**src/rtl/winaddr_pkg.sv**
```systemverilog
// Shared types and helpers for the window address generator.
// The quantize() helper serves both the truncating build and the
// WINADDR_ROUND_EN (round-to-nearest, saturating) build.
package winaddr_pkg;

    typedef enum logic {
        FILL = 1'b0,
        RUN  = 1'b1
    } state_t;

    localparam int WCOUNT_W = 16;

    // Top db bits of an sw-bit sample; with round_en, add the next bit down
    // and clamp so a round-up out of the top code sticks at the max address.
    function automatic logic [31:0] quantize(input logic [31:0] sample,
                                             input int          sw,
                                             input int          db,
                                             input bit          round_en);
        logic [31:0] topq;
        logic [31:0] maxq;
        maxq = (32'd1 << db) - 32'd1;
        topq = (sample >> (sw - db)) & maxq;
        if (round_en && (sw > db)) begin
            topq = topq + ((sample >> (sw - db - 1)) & 32'd1);
            if (topq > maxq) topq = maxq;
        end
        return topq;
    endfunction

endpackage

```
**src/rtl/sample_quantizer.sv**
```systemverilog
// Combinational raw sample -> table address mapping.
// Build option: WINADDR_ROUND_EN selects round-to-nearest with saturation;
// otherwise the address is the plain truncated top bits of the sample.
module sample_quantizer
    import winaddr_pkg::*;
#(
    parameter int SAMPLEWIDTH = 8,
    parameter int DEPTHBITS   = 3
) (
    input  logic [SAMPLEWIDTH-1:0] s_data,
    output logic [DEPTHBITS-1:0]   q
);

    // Map the incoming sample to its address, rounding only in the rounded build.
    always_comb begin
`ifdef WINADDR_ROUND_EN
        q = DEPTHBITS'(quantize(32'(s_data), SAMPLEWIDTH, DEPTHBITS, 1'b1));
`else
        q = DEPTHBITS'(quantize(32'(s_data), SAMPLEWIDTH, DEPTHBITS, 1'b0));
`endif
    end

endmodule

```
**src/rtl/window_addr_gen.sv**
```systemverilog
// Sliding window of quantized sample addresses feeding the 16-port lookup RAM.
// Tap 0 is the newest sample. A window is offered once TAPS samples are in,
// then every STRIDE accepts. The window is frozen while an offer is pending.
// Build option: WINADDR_ROUND_EN (see sample_quantizer) changes quantization only.
module window_addr_gen
    import winaddr_pkg::*;
#(
    parameter int SAMPLEWIDTH = 8,
    parameter int DEPTHBITS   = 3,
    parameter int TAPS        = 16,
    parameter int STRIDE      = 1
) (
    input  logic                      clk,
    input  logic                      rst_n,
    input  logic                      flush,
    input  logic                      s_valid,
    output logic                      s_ready,
    input  logic [SAMPLEWIDTH-1:0]    s_data,
    output logic                      w_valid,
    input  logic                      w_ready,
    output logic [TAPS*DEPTHBITS-1:0] w_addr,
    output logic [WCOUNT_W-1:0]       w_count
);

    localparam int CW = $clog2(TAPS + 1);

    state_t                          state_q, state_d;
    logic [CW-1:0]                   fill_q, fill_d;
    logic [CW-1:0]                   stride_q, stride_d;
    logic                            emit, w_valid_d;
    logic                            accept, take;
    logic [TAPS-1:0][DEPTHBITS-1:0]  win_q;
    logic [DEPTHBITS-1:0]            q;

    sample_quantizer #(
        .SAMPLEWIDTH (SAMPLEWIDTH),
        .DEPTHBITS   (DEPTHBITS)
    ) u_quant (
        .s_data (s_data),
        .q      (q)
    );

    // A pending window blocks new samples so w_addr cannot move under the consumer.
    assign s_ready = !flush && !(w_valid && !w_ready);
    assign accept  = s_valid && s_ready;
    assign take    = w_valid && w_ready;
    assign w_addr  = win_q;

    // Next state: fill counting, stride counting and window emission.
    always_comb begin
        state_d  = state_q;
        fill_d   = fill_q;
        stride_d = stride_q;
        emit     = 1'b0;
        if (flush) begin
            state_d  = FILL;
            fill_d   = '0;
            stride_d = '0;
        end else if (accept) begin
            case (state_q)
                FILL: begin
                    fill_d = fill_q + 1'b1;
                    if (fill_q == CW'(TAPS - 1)) begin
                        emit     = 1'b1;
                        stride_d = '0;
                        state_d  = RUN;
                    end
                end
                RUN: begin
                    if (stride_q == CW'(STRIDE - 1)) begin
                        stride_d = '0;
                        emit     = 1'b1;
                    end else begin
                        stride_d = stride_q + 1'b1;
                    end
                end
                default: state_d = FILL;
            endcase
        end
        // A same-cycle emit wins over the hand-off clear: back-to-back windows.
        if (flush)      w_valid_d = 1'b0;
        else if (emit)  w_valid_d = 1'b1;
        else if (take)  w_valid_d = 1'b0;
        else            w_valid_d = w_valid;
    end

    // FSM, counters and window-valid registers.
    always_ff @(posedge clk or negedge rst_n) begin
        if (!rst_n) begin
            state_q  <= FILL;
            fill_q   <= '0;
            stride_q <= '0;
            w_valid  <= 1'b0;
        end else begin
            state_q  <= state_d;
            fill_q   <= fill_d;
            stride_q <= stride_d;
            w_valid  <= w_valid_d;
        end
    end

    // Shift the newest address into tap 0 on every accepted sample.
    always_ff @(posedge clk or negedge rst_n) begin
        if (!rst_n)      win_q <= '0;
        else if (flush)  win_q <= '0;
        else if (accept) win_q <= {win_q[TAPS-2:0], q};
    end

    // Count completed hand-offs; wraps naturally and survives flush.
    always_ff @(posedge clk or negedge rst_n) begin
        if (!rst_n)    w_count <= '0;
        else if (take) w_count <= w_count + 1'b1;
    end

endmodule

```
**config.mk**
```make
export PLATFORM = asap7
export DESIGN_NAME = window_addr_gen
export DESIGN_NICKNAME = d
export VERILOG_FILES = /design/src/rtl/winaddr_pkg.sv /design/src/rtl/sample_quantizer.sv /design/src/rtl/window_addr_gen.sv
export SDC_FILE = /design/constraint.sdc
export NUM_CORES = 1
export LEC_CHECK = 0
export ABC_CLOCK_PERIOD_IN_PS = 455
export BUFFER_PORTS_ARGS = -buffer_cell BUFx2_ASAP7_75t_R
export CELL_PAD_IN_SITES_DETAIL_PLACEMENT = 0
export CELL_PAD_IN_SITES_GLOBAL_PLACEMENT = 1
export CORE_UTILIZATION = 45
export CORNER = BC
export CTS_BUF_LIST = BUFx8_ASAP7_75t_R
export DETAILED_ROUTE_END_ITERATION = 10
export PLACE_DENSITY_LB_ADDON = 0.3
export SLEW_MARGIN = 5
export SYNTH_ARGS = -nofsm -noshare
export SYNTH_HDL_FRONTEND = slang
export SYNTH_SLANG_ARGS = --single-unit
```
**constraint.sdc**
```tcl
# times in ps, capacitances in fF
create_clock -name clk -period 455 [get_ports clk]
set_input_delay 22.75 -clock clk [delete_from_list [all_inputs] [get_ports clk]]
set_output_delay 22.75 -clock clk [all_outputs]
set_load 2 [all_outputs]
```
# Word level (Yosys, flattened, before mapping)
# Cells that the tools add are included.
# word_totals
word_cells	61
mem_count	0
rom_bits	0
reg_bits	76
mem_bits_rw	0
latch_bits	0
out_inout_bits	66
# classes
n_bitwise	1
div_mod_pow	0
shift	0
n_eq_ne	3
multipliers	0
add_sub_neg	3
n_mux	21
order_cmp	0
n_reduce_logical	12
# ops
operator	count
two-way mux 48 bit	2
two-way mux 5 bit	7
adder 16 x 1 -> 16 bit (second input constant)	1
adder 5 x 1 -> 5 bit (second input constant)	2
two-way mux 1 bit	10
one-hot mux 5 bit (2 select lines)	1
equality test 5 x 4 -> 1 bit (second input constant)	1
logical NOT 5 bit	1
logical AND 1 bit	4
AND reduction 2 bit	2
logical NOT 1 bit	3
inequality test 3 bit (second input constant)	1
nonzero test 3 bit	1
inequality test 2 bit (second input constant)	1
one-hot mux 1 bit (2 select lines)	1
nonzero test 2 bit	1
inverter 1 bit	1

# Depth between registers and ports, before layout
# Gate-level depths: netlist of run 1.
# depth
word_depth	9
mapped_depth	6

# By module
# Synthesis of run 1 repeated with hierarchy kept, for this count alone.
# unflattened
cells_unflattened	355
area_unflattened_um2	51.657
# modules_own_cells
mod	n_inst	cells_each	seq_area_each_um2	area_per_inst_um2
window_addr_gen	1	352	28.810	51.438
sample_quantizer	1	3	0.000	0.219

# Worst setup path after synthesis of run 1
# No wires, ideal clock.
# synth_path
path_type	register -> register
start	register w_count[3]
end	register w_count[15]
setup_slack_ps	273.2
t_arrival_ps	166.5
n_path_buf	1
required_time_ps	439.7
stages_incl_launch_ff	6
setup_time_ps	15.3
path_cell_list	DFFASRHQNx1 OR3x1 OR4x1 BUFx6f OR5x1 XNOR2x1
# synth_between
elab_chain_cells	1
# synth_rtl
item	line_no	rtl
from (decl)	window_addr_gen.sv:22	output logic [WCOUNT_W-1:0] w_count
from (signal assigned)	window_addr_gen.sv:112	else if (take) w_count <= w_count + 1'b1;
adder 16 x 1 -> 16 bit	window_addr_gen.sv:112	
# No other way between the ends.
# A chain may end at the register's enable or synchronous reset.

# Worst setup path after layout of run 1
# layout_path
start	register w_valid
end	register win_q, in the netlist w_addr[42]
# layout_between
elab_chain_cells	5
# layout_rtl
item	line_no	rtl
from (decl)	window_addr_gen.sv:19	output logic w_valid,
from (signal assigned)	window_addr_gen.sv:98	w_valid <= w_valid_d;
logical AND 1 bit	window_addr_gen.sv:44	assign s_ready = !flush && !(w_valid && !w_ready);
logical NOT 1 bit	window_addr_gen.sv:44	
logical AND 1 bit	window_addr_gen.sv:44	
logical AND 1 bit	window_addr_gen.sv:45	assign accept = s_valid && s_ready;
nonzero test 2 bit (no source line)	--	
to (signal assigned)	window_addr_gen.sv:106	else if (accept) win_q <= {win_q[TAPS-2:0], q};
to (decl)	window_addr_gen.sv:32	logic [TAPS-1:0][DEPTHBITS-1:0] win_q;
# No other way between the ends.

==> impl_results.md, run 1 <==
* Die Span X at ~13 um
* Core area at ~110 um^2
* Critical path type: flip-flop to flip-flop
* Lkg Pwr at 30.2 nW
* Compound-Gate Fraction of Synth Area at 0.140
* XOR/XNOR Fraction of Synth Area at 0.0419
* Pre-antenna DRT Iters at 3
* Yosys top cell by area: DFFASRHQNx1
* M3 wire length at between 400 and 500 um
* Netlist cell types at 26
* Sink Count at 76
* Pwr dens at between 6000 and 7000 nW/um^2
* Vias in the first global route at ~3400
* Clk buf depth at 2
* H-tree depth at 3
* TritonCTS clock tree: done
* Final setup fails at 0
* Final period util at 0.466
* N_diodes at 0
* HPWL Detailed at 614 um
* Max cap viols at 0
* Gr usage total at 0.0731
* CTS Root Cell: BUFx8
* Synthesis-to-layout area growth at 23.2%
* Min-delay worst type: input port to flip-flop
* Die area at approximately 160 um^2
* Crit-path cells: NOR2x1 > OR3x1 > BUFx3 > AND3x1 > AO21x1
* Clock transition at path regs at between 10 and 15 ps
* RSZ-0062 raised after global routing: false
* M4 routed WL at between 70 and 80 um
* Buffers on Ports at 73
* Sequential area share after synthesis at 0.560
* Seq cells post-synth at 76
* Cts bufs inserted at 9
* Min Tclk post-route at between 200 and 250 ps
* Nets at 509
* # DRC at 0
* Placed Cells at between 500 and 600
* Critical path buffers and inverters at 1
* DR iter-0 viols at between 100 and 150
* RR Endpoint: w_addr[42]$_DFFE_PN0P_
* First-pass GRT wire length at ~1500 um
* Arr. time, crit path at approximately 250 ps
* Worst Clk Skew at between 2 and 3 ps
* Crit end category: flip-flop
* DR vias/cell at about 6.1
* Antenna Nets Post-Route at 0
* Worst reg2reg setup slack at 243 ps
* Final Wtd Congestion at between 0.5 and 0.6
* Total negative slack at 0 ps
* Hold path depth at 3
* Hold slack at 2.96 ps
* Adder-cell share of the synthesized area at 0
* Fin cells at between 500 and 600
* Mapped Cells at approximately 350
* Worst reg2reg path depth at 5
* Io pins at 79
* Clock Latency Late Sink at 40 ps
* Chip height at 12.7 um
* Final Hold Fails at 0
* Layout cell share with drive strength beyond 1 at 0.232
* Mapped Area at 51.5 um^2
* Global route total overflow at 0
* Routed WL at around 920 um
* Status: finished, final reports clean
* Hold Crit Start: w_ready
* Max Fclk at between 4 and 5 GHz
* End of the worst hold path: w_valid$_DFFE_PN0P_
* Initial Utilization at 0.459
* Via Count at 3513
* Simple-gate share of the synthesized area at 0.163
* Worst VDD drop at ~2.5 mV
* Standard-cell rows at 39
* DRT M2 WL at between 300 and 400 um
* Worst setup SP type: flip-flop
* Syn Area/Cell at about 0.15 um^2
* Yosys warnings at 1
* Largest cells by area after synthesis: DFFASRHQNx1 (56%), AO21x1 (8.7%), AND3x1 (8.2%), INVx1 (6.4%), OAI21x1 (3.2%)
* Avg WL per Cell at between 1.5 and 2 um
* Largest family of logic cells by synthesized area: simple AND/OR/NAND/NOR gates
* Worst Path Max Fanout at 51
* Fin util at 0.566
* Largest net degree at the start of global routing at 77
* Synth top area share at 0.560
* Crit-path max cell delay at 57 ps
* Critical Path RT at 490 ps
* Reg-to-reg startpoint: w_valid$_DFFE_PN0P_
* Max-slew violation count at 0
* Slowest-stage cell, CP: DFFASRHQNx1
* Rel. slew slack at 0.200
* Least-Margin Pin Slew at around 260 ps
* CP top delay family: simple AND/OR/NAND/NOR gates
## Yosys cell counts
library cell   n
INVx1         75
NAND2x1        4
OA21x2         2
BUFx2         19
OR2x2          4
OA211x2        3
TIEHIx1        1
AO22x1         1
AO21x1        51
AND2x2         5
OR3x1         11
OR4x1         11
NOR2x1         2
XNOR2x1        5
OR5x1          5
AND3x1        48
INVx2          1
OAI22x1        1
OA33x2         1
DFFASRHQNx1   76
AND5x1         1
AND4x1         1
AOI21x1        1
OAI21x1       14
BUFx6f         1
XNOR2x2        8
## cell usage in the layout (no fill, tap or decap)
master / netlist / routed
DFFASRHQNx1: 76 / 76
TIEHIx1: 1 / 76
BUFx2: 19 / 76
INVx1: 75 / 75
AO21x1: 51 / 51
AND3x1: 48 / 48
OAI21x1: 14 / 14
BUFx8: 0 / 12
OR3x1: 11 / 11
OR4x1: 11 / 11
XNOR2x2: 8 / 8
AND2x2: 5 / 5
OR5x1: 5 / 5
XNOR2x1: 5 / 5
OR2x2: 4 / 4
NAND2x1: 4 / 4
INVx2: 1 / 3
OA211x2: 3 / 3
NOR2x1: 2 / 2
OA21x2: 2 / 2
BUFx3: 0 / 2
AND5x1: 1 / 1
OAI22x1: 1 / 1
AND4x1: 1 / 1
AOI21x1: 1 / 1
OA33x2: 1 / 1
AO22x1: 1 / 1
## power by group
group	internal [mW]	leakage [nW]	switching, mW
Combinational	0.0141	20.4	0.0312
Sequential	0.158	7.90	0.00457
Clock	0.120	1.89	0.0844
Total	0.292	30.2	0.120
## per-stage QoR
step	setup WS [ps]	total power, mW	cell area [um^2]
after floorplan	273	0.198	54.7
after global placement	225	0.211	61.0
after detailed placement	222	0.211	61.0
after CTS	251	0.415	63.3
after global routing	245	0.427	63.4
final	243	0.412	63.4
## layer usage
metal | part of all wire | vias up | track usage
M5 | 0.039 | 0 | 0.0269
M2 | 0.38 | 1933 | 0.166
M4 | 0.078 | 56 | 0.0245
M1 | - | 1346 | -
M7 | 0 | - | 0
M3 | 0.50 | 178 | 0.143
M6 | 0 | 0 | 0
## tightest hold or removal path, stage by stage
cell and delay, ps:
BUFx2 13, OA33x2 15, INVx1 4
## repair_timing
action	4_1_cts	5_1_grt
endpoints found under the hold margin	1	2
setup buffers	0	0
hold buffers	1	2
gates resized for setup	0	0
## state kept, by name (all words and copies together), names as in the netlist
signal / flops
w_valid: 1
w_count: 16
stride_q: 5
w_addr: 48
state_q: 1
fill_q: 5
## final cells by class
class / count / area (um^2)
Sequential cell: 76 / 28.8
Tie cell: 76 / 3.32
Multi-Input combinational cell: 179 / 17.7
Fill cell: 650 / 48.6
Clock buffer: 12 / 2.10
Tap cell: 78 / 2.27
Timing Repair Buffer: 78 / 5.72
Clock inverter: 2 / 0.117
Inverter: 76 / 3.34
## worst max-delay path by stage
stage                      startpoint                 endpoint  slack [ps]  depth (start not counted)
2_1_floorplan  w_count[3]$_DFFE_PN0P_  w_count[15]$_DFFE_PN0P_         273                          5
3_5_place_dp                    flush   w_addr[42]$_DFFE_PN0P_         222                          5
5_1_grt        w_count[3]$_DFFE_PN0P_  w_count[11]$_DFFE_PN0P_         245                          4
3_3_place_gp                    flush   w_addr[37]$_DFFE_PN0P_         225                          5
4_1_cts        w_count[3]$_DFFE_PN0P_  w_count[11]$_DFFE_PN0P_         251                          4
6_report          w_valid$_DFFE_PN0P_   w_addr[42]$_DFFE_PN0P_         243                          5
## kinds of logic after synthesis
group / after synthesis
buf+inv: 96
simple gates: 92
flops: 76
compound gates: 74
xor+xnor: 13
other cells: 1
Note: power is estimated with default switching activity, not from simulation.
==> run 2: changes to the inputs <==
- ABC_AREA: unset -> 1
- ABC_CLOCK_PERIOD_IN_PS: 455 -> 190
- CORE_UTILIZATION: 45 -> 42
- clock period: 455 -> 190 ps (I/O delays scaled with it)
==> run 2 against run 1 <==
Effect of this change: clock power increased by 130%; flip-flop and latch count unchanged; die area increased by 8.3%; sequential share of layout area decreased by 1.8 points; first-iteration DRC count decreased by 29%; count of clock-buffer cells in the layout decreased by 2; synthesized cell count decreased by 6.3%; via count increased by 2.0%; global-route usage decreased by 0.37 points; routed wire length increased by 2.7%; critical endpoint is now s_ready.
==> impl_results.md, run 2 <==
* First-pass GRT wire length at approximately 1600 um
* Max-slew violation count at 0
* Buffers on Ports at 73
* Leading cell type in the layout, fill and taps excluded: BUFx2
* Max reg flops at 48
* M4 routed WL at approximately 68 um
* Largest family of logic cells by synthesized area: compound AO/OA/AOI/OAI gates
* Max cap viols at 0
* Yosys top cell by area: DFFASRHQNx1
* Slowest-stage cell, CP: DFFASRHQNx1
* Hold path depth at 4
* Crit-path cells: INVx4 > AOI21x1 > BUFx6f > BUFx4f
* Syn Area/Cell at 0.160 um^2
* DR iter-0 viols at 106
* Die Span X at 13.2 um
* Io pins at between 70 and 80
* Clk buf depth at 2
* XOR/XNOR Fraction of Synth Area at 0.0395
* Sink Count at 76
* Simple-gate share of the synthesized area at 0.143
* Lkg Pwr at between 30 and 40 nW
* Highest-count cells in the layout ignoring fill and taps: BUFx2 (84), DFFASRHQNx1 (76), TIEHIx1 (76)
* Least-Margin Pin Slew at 94.8 ps
* Antenna Nets Post-Route at 0
* Vias in the first global route at ~3300
* Pwr dens at ~15000 nW/um^2
* Gr usage total at 0.0694
* Clock transition at path regs at 12 ps
* Largest cells by area after synthesis: DFFASRHQNx1 (55%), AO32x1 (11%), INVx1 (6.0%), XOR2x2 (3.9%), NAND2x1 (2.8%)
* Total negative slack at 0 ps
* Chip height at around 13 um
* Most numerous cell in the Yosys netlist: DFFASRHQNx1
* Worst reg2reg setup slack at around 13 ps
* Yosys warnings at 1
* Global route total overflow at 0
* CP top delay family: buffers and inverters
* Worst setup SP type: flip-flop
* TritonCTS clock tree: done
* Final setup fails at 0
* Standard-cell rows at 41
* Mapped Area at approximately 53 um^2
* Min Tclk post-route at roughly 180 ps
* Ys async rst share at 1.00
* Die area at 175 um^2
* Clock Latency Late Sink at 41 ps
* Status: finished, final reports clean
* Critical path buffers and inverters at 3
* Final period util at 0.960
* H-tree depth at 3
* Pre-antenna DRT Iters at 4
* DRT M2 WL at 377 um
* Largest net degree at the start of global routing at 50
* HPWL Detailed at around 650 um
* DR vias/cell at between 6 and 7
* Netlist cell types at 29
* Reg-to-reg startpoint: w_valid$_DFFE_PN0P_
* DP Area at ~63 um^2
* Routed WL at 944 um
* Dominant synthesized flop cell: DFFASRHQNx1
* Synth top area share at 0.546
* Pwr Total at just under 1 mW
* Worst Path Max Fanout at 49
* Sequential area share after synthesis at 0.546
* Arr. time, crit path at between 150 and 200 ps
* Critical Path RT at 181 ps
* # DRC at 0
* End of the worst hold path: stride_q[1]$_DFFE_PN0P_
* Critical path type: flip-flop to primary output
* RSZ-0062 raised after global routing: false
* Initial Utilization at 0.427
* Synthesis-to-layout area growth at 25.0%
* Fin util at 0.533
* RR Endpoint: w_count[6]$_DFFE_PN0P_
* Design area at 66.0 um^2
* CTS Root Cell: BUFx8
* Nets at about 500
* Mapped Cells at 330
* Crit-path max cell delay at between 50 and 60 ps
* Post-synth top cells: DFFASRHQNx1 (76), INVx1 (73), AO32x1 (48)
* Via Count at around 3600
* Adder-cell share of the synthesized area at 0
* Cts bufs inserted at 9
* M3 wire length at 463 um
* Avg WL per Cell at ~1.6 um
* Final Wtd Congestion at 0.508
* Max Fclk at 5.48 GHz
* N_diodes at 0
* Layout cell share with drive strength beyond 1 at 0.299
* Min-delay worst type: input port to flip-flop
* Hold Crit Start: flush
* Worst Clk Skew at ~2.4 ps
* Worst VDD drop at around 8.5 mV
* Worst reg2reg path depth at 6
* Core area at 124 um^2
* Rel. slew slack at 0.704
* Compound-Gate Fraction of Synth Area at 0.169
* Seq cells post-synth at between 70 and 80
* Crit end category: primary output
* Final Hold Fails at 0
-- run 2: where the power goes --
part	internal, mW	switching (mW)	total [mW]
Combinational	0.0433	0.0762	0.120
Clock	0.249	0.222	0.471
Sequential	0.373	0.0158	0.389
-- run 2: worst max path at each step --
stage,start,depth (start not counted),endpoint
2_1_floorplan,w_count[2]$_DFFE_PN0P_,5,w_count[6]$_DFFE_PN0P_
3_3_place_gp,w_valid$_DFFE_PN0P_,5,w_count[6]$_DFFE_PN0P_
3_5_place_dp,w_valid$_DFFE_PN0P_,5,w_count[6]$_DFFE_PN0P_
4_1_cts,w_valid$_DFFE_PN0P_,4,s_ready
5_1_grt,w_valid$_DFFE_PN0P_,4,s_ready
6_report,w_valid$_DFFE_PN0P_,4,s_ready
-- run 2: logic make-up after synthesis --
kind of cell           Yosys count
buffers and inverters           98
AO/OA/AOI/OAI                   77
flip-flops                      76
AND/OR/NAND/NOR                 65
XOR/XNOR                        13
other                            1
-- run 2: area by class of cell --
class / instances / area, um^2
clock buffer: 10 / 1.75
clock inverter: 6 / 0.379
fill: 678 / 57.8
inverter: 79 / 3.62
multi-input combinational: 155 / 18.5
sequential: 76 / 28.8
tap: 82 / 2.39
tie: 76 / 3.32
timing repair buffer: 93 / 7.17
-- run 2: tightest hold or removal path: stages --
cell and delay (ps):
BUFx2 10, BUFx2 19, OAI21x1 12, OAI21x1 5
-- run 2: what timing repair did --
| action | 4_1_cts | 5_1_grt |
|---|---|---|
| gates resized for setup | 3 | 3 |
| hold buffers | 12 | 0 |
| hold endpoints to repair | 34 | 0 |
| setup endpoints to repair | 1 | 1 |
| gates cloned | 0 | 0 |
| setup buffers | 1 | 0 |
-- run 2: through the flow --
step / setup slack [ps] / std cells / hold WS (ps)
6_report: 7.60 / 577 / 5.07
3_5_place_dp: 16.7 / 548 / 26.0
3_3_place_gp: 18.8 / 548 / 25.7
5_1_grt: 2.63 / 577 / 5.19
4_1_cts: 0.220 / 577 / 3.41
2_1_floorplan: 24.9 / 405 / -7.40
-- run 2: routing by layer --
metal,up-vias,GRT usage,part of all wire
M1,1328,-,-
M4,51,0.0221,0.072
M2,2015,0.160,0.40
M6,0,0,0
M7,-,0,0
M5,0,0.0281,0.035
M3,189,0.133,0.49
==> run 3: changes to the inputs <==
- ABC_CLOCK_PERIOD_IN_PS: 190 -> 215
- CORE_UTILIZATION: 42 -> 45
- clock period: 190 -> 215 ps (I/O delays scaled with it)
==> run 3 against run 2 <==
Effect of this change: cell area down 0.73%; via count decreased by 0.28%; routed wire length is 0.53% higher; clock power down 8.9%; worst hold slack got worse by 1.1 ps; combinational power decreased by 15%; setup slack better by 1.1 ps; critical path type unchanged; highest routed layer unchanged.
==> impl_results.md, run 3 (synthesized netlist as in run 2, its figures left out) <==
* Die Span X at about 13 um
* Max reg flops at 48
* DP Area at 62.4 um^2
* Clock transition at path regs at roughly 13 ps
* Layout cell share with drive strength beyond 1 at 0.297
* Nets at 500
* Max cap viols at 0
* Buffers on Ports at 73
* Worst VDD drop at 5.96 mV
* HPWL Detailed at about 660 um
* First-pass GRT wire length at roughly 1600 um
* Chip height at 12.8 um
* Cts bufs inserted at 9
* DR vias/cell at between 6 and 7
* Gr usage total at 0.0722
* H-tree depth at 3
* Sink Count at 76
* Final period util at 0.960
* Worst reg2reg path depth at 6
* Core area at approximately 110 um^2
* Pwr dens at 13300 nW/um^2
* Reg-to-reg startpoint: w_count[2]$_DFFE_PN0P_
* Rel. slew slack at 0.700
* Io pins at between 70 and 80
* Max Fclk at just under 5 GHz
* Hold slack at between 3 and 4 ps
* CTS Hold Buffers Added at 12
* Largest net degree at the start of global routing at 50
* Via Count at approximately 3600
* Crit-path max cell delay at between 50 and 60 ps
* Worst Clk Skew at 2.11 ps
* Worst reg2reg setup slack at approximately 39 ps
* Clk buf depth at 2
* Vias in the first global route at 3282
* Worst setup SP type: flip-flop
* Max-slew violation count at 0
* Multi-input gate area at 18.5 um^2
* Top Metal Used: M5
* Critical Path RT at 204 ps
* Register area at 28.8 um^2
* TritonCTS clock tree: done
* CTS Root Cell: BUFx8
* Hold Crit Start: s_valid
* RSZ-0062 raised after global routing: false
* Fill count at ~620
* Final Hold Fails at 0
* Highest-count cells in the layout ignoring fill and taps: BUFx2 (85), DFFASRHQNx1 (76), TIEHIx1 (76)
* Die area at around 160 um^2
* Clock Latency Late Sink at 40 ps
* Arr. time, crit path at 196 ps
* Leading cell type in the layout, fill and taps excluded: BUFx2
* Worst Path Max Fanout at a little under 50
* Standard-cell rows at 39
* Routed WL at 949 um
* RR Endpoint: w_count[10]$_DFFE_PN0P_
* Avg WL per Cell at between 1.5 and 2 um
* Crit end category: primary output
* Status: finished, final reports clean
* M4 routed WL at between 90 and 100 um
* Critical path type: flip-flop to primary output
* Initial Utilization at 0.464
* Antenna Nets Post-Route at 0
* # DRC at 0
* Min-delay worst type: input port to flip-flop
* Global route total overflow at 0
* Lkg Pwr at approximately 30 nW
* Least-Margin Pin Slew at roughly 96 ps
* N_diodes at 0
* Hold path depth at 3
* Total negative slack at 0 ps
* Synthesis-to-layout area growth at 24.0%
* M3 wire length at 443 um
* Final Wtd Congestion at 0.509
* Post-CTS Resized at 0
* End of the worst hold path: w_addr[45]$_DFFE_PN0P_
* Final setup fails at 0
* Post-CTS Setup Inserts at 0
* Crit-path cells: INVx4 > AOI21x1 > BUFx3 > BUFx2
* Design area at roughly 66 um^2
* Slowest-stage cell, CP: DFFASRHQNx1
* CP top delay family: buffers and inverters
* DRT M2 WL at around 370 um
* DR iter-0 viols at between 80 and 90
* Critical path buffers and inverters at 3
* Min Tclk post-route at slightly above 200 ps
* Pre-antenna DRT Iters at 4
==> run 3: cell count changes in the layout (fill, tap and decap cells not counted), sizes merged <==
cell | previous run | this run
BUF | 103 | 100
INV | 85 | 84
==> run 3: layout make-up <==
| class | instances | area share |
|---|---|---|
| clock buffer | 10 | 0.0267 |
| clock inverter | 5 | 0.00668 |
| inverter | 79 | 0.0552 |
| multi-input combinational | 155 | 0.283 |
| sequential | 76 | 0.440 |
| tap | 78 | 0.0347 |
| tie | 76 | 0.0507 |
| timing repair buffer | 90 | 0.103 |
==> run 3: where the power goes <==
group / internal (mW) / total (mW) / switching (mW)
combinational: 0.0353 / 0.102 / 0.0664
clock: 0.225 / 0.429 / 0.204
sequential: 0.330 / 0.343 / 0.0138
==> run 3: worst min-delay path, stage by stage <==
cell	delay [ps]
BUFx2	14
AOI21x1	14
AO32x1	17
==> run 3: stage by stage <==
| stage | std cells | utilization | setup WS (ps) | total power [mW] |
|---|---|---|---|---|
| 3_5_place_dp | 542 | 0.549 | 40.2 | 0.449 |
| 4_1_cts | 569 | 0.576 | 9.04 | 0.881 |
| 6_report | 569 | 0.576 | 8.71 | 0.874 |
| 3_3_place_gp | 542 | 0.549 | 42.6 | 0.447 |
| 5_1_grt | 569 | 0.576 | 3.10 | 0.905 |
| 2_1_floorplan | 405 | - | 49.9 | 0.426 |
==> run 3: worst max-delay path by stage <==
stage	startpoint	end	slack [ps]	cells after the start
2_1_floorplan	w_count[2]$_DFFE_PN0P_	w_count[6]$_DFFE_PN0P_	50	5
4_1_cts	w_valid$_DFFE_PN0P_	s_ready	9	4
3_5_place_dp	w_count[2]$_DFFE_PN0P_	w_count[6]$_DFFE_PN0P_	40	5
5_1_grt	w_valid$_DFFE_PN0P_	s_ready	3	4
6_report	w_valid$_DFFE_PN0P_	s_ready	9	4
3_3_place_gp	w_count[2]$_DFFE_PN0P_	w_count[6]$_DFFE_PN0P_	43	5
==> run 3: metal layers <==
layer	up-vias	track usage
M7	-	0
M5	0	0.0256
M4	48	0.0294
M1	1320	-
M2	2014	0.167
M3	191	0.136
M6	0	0
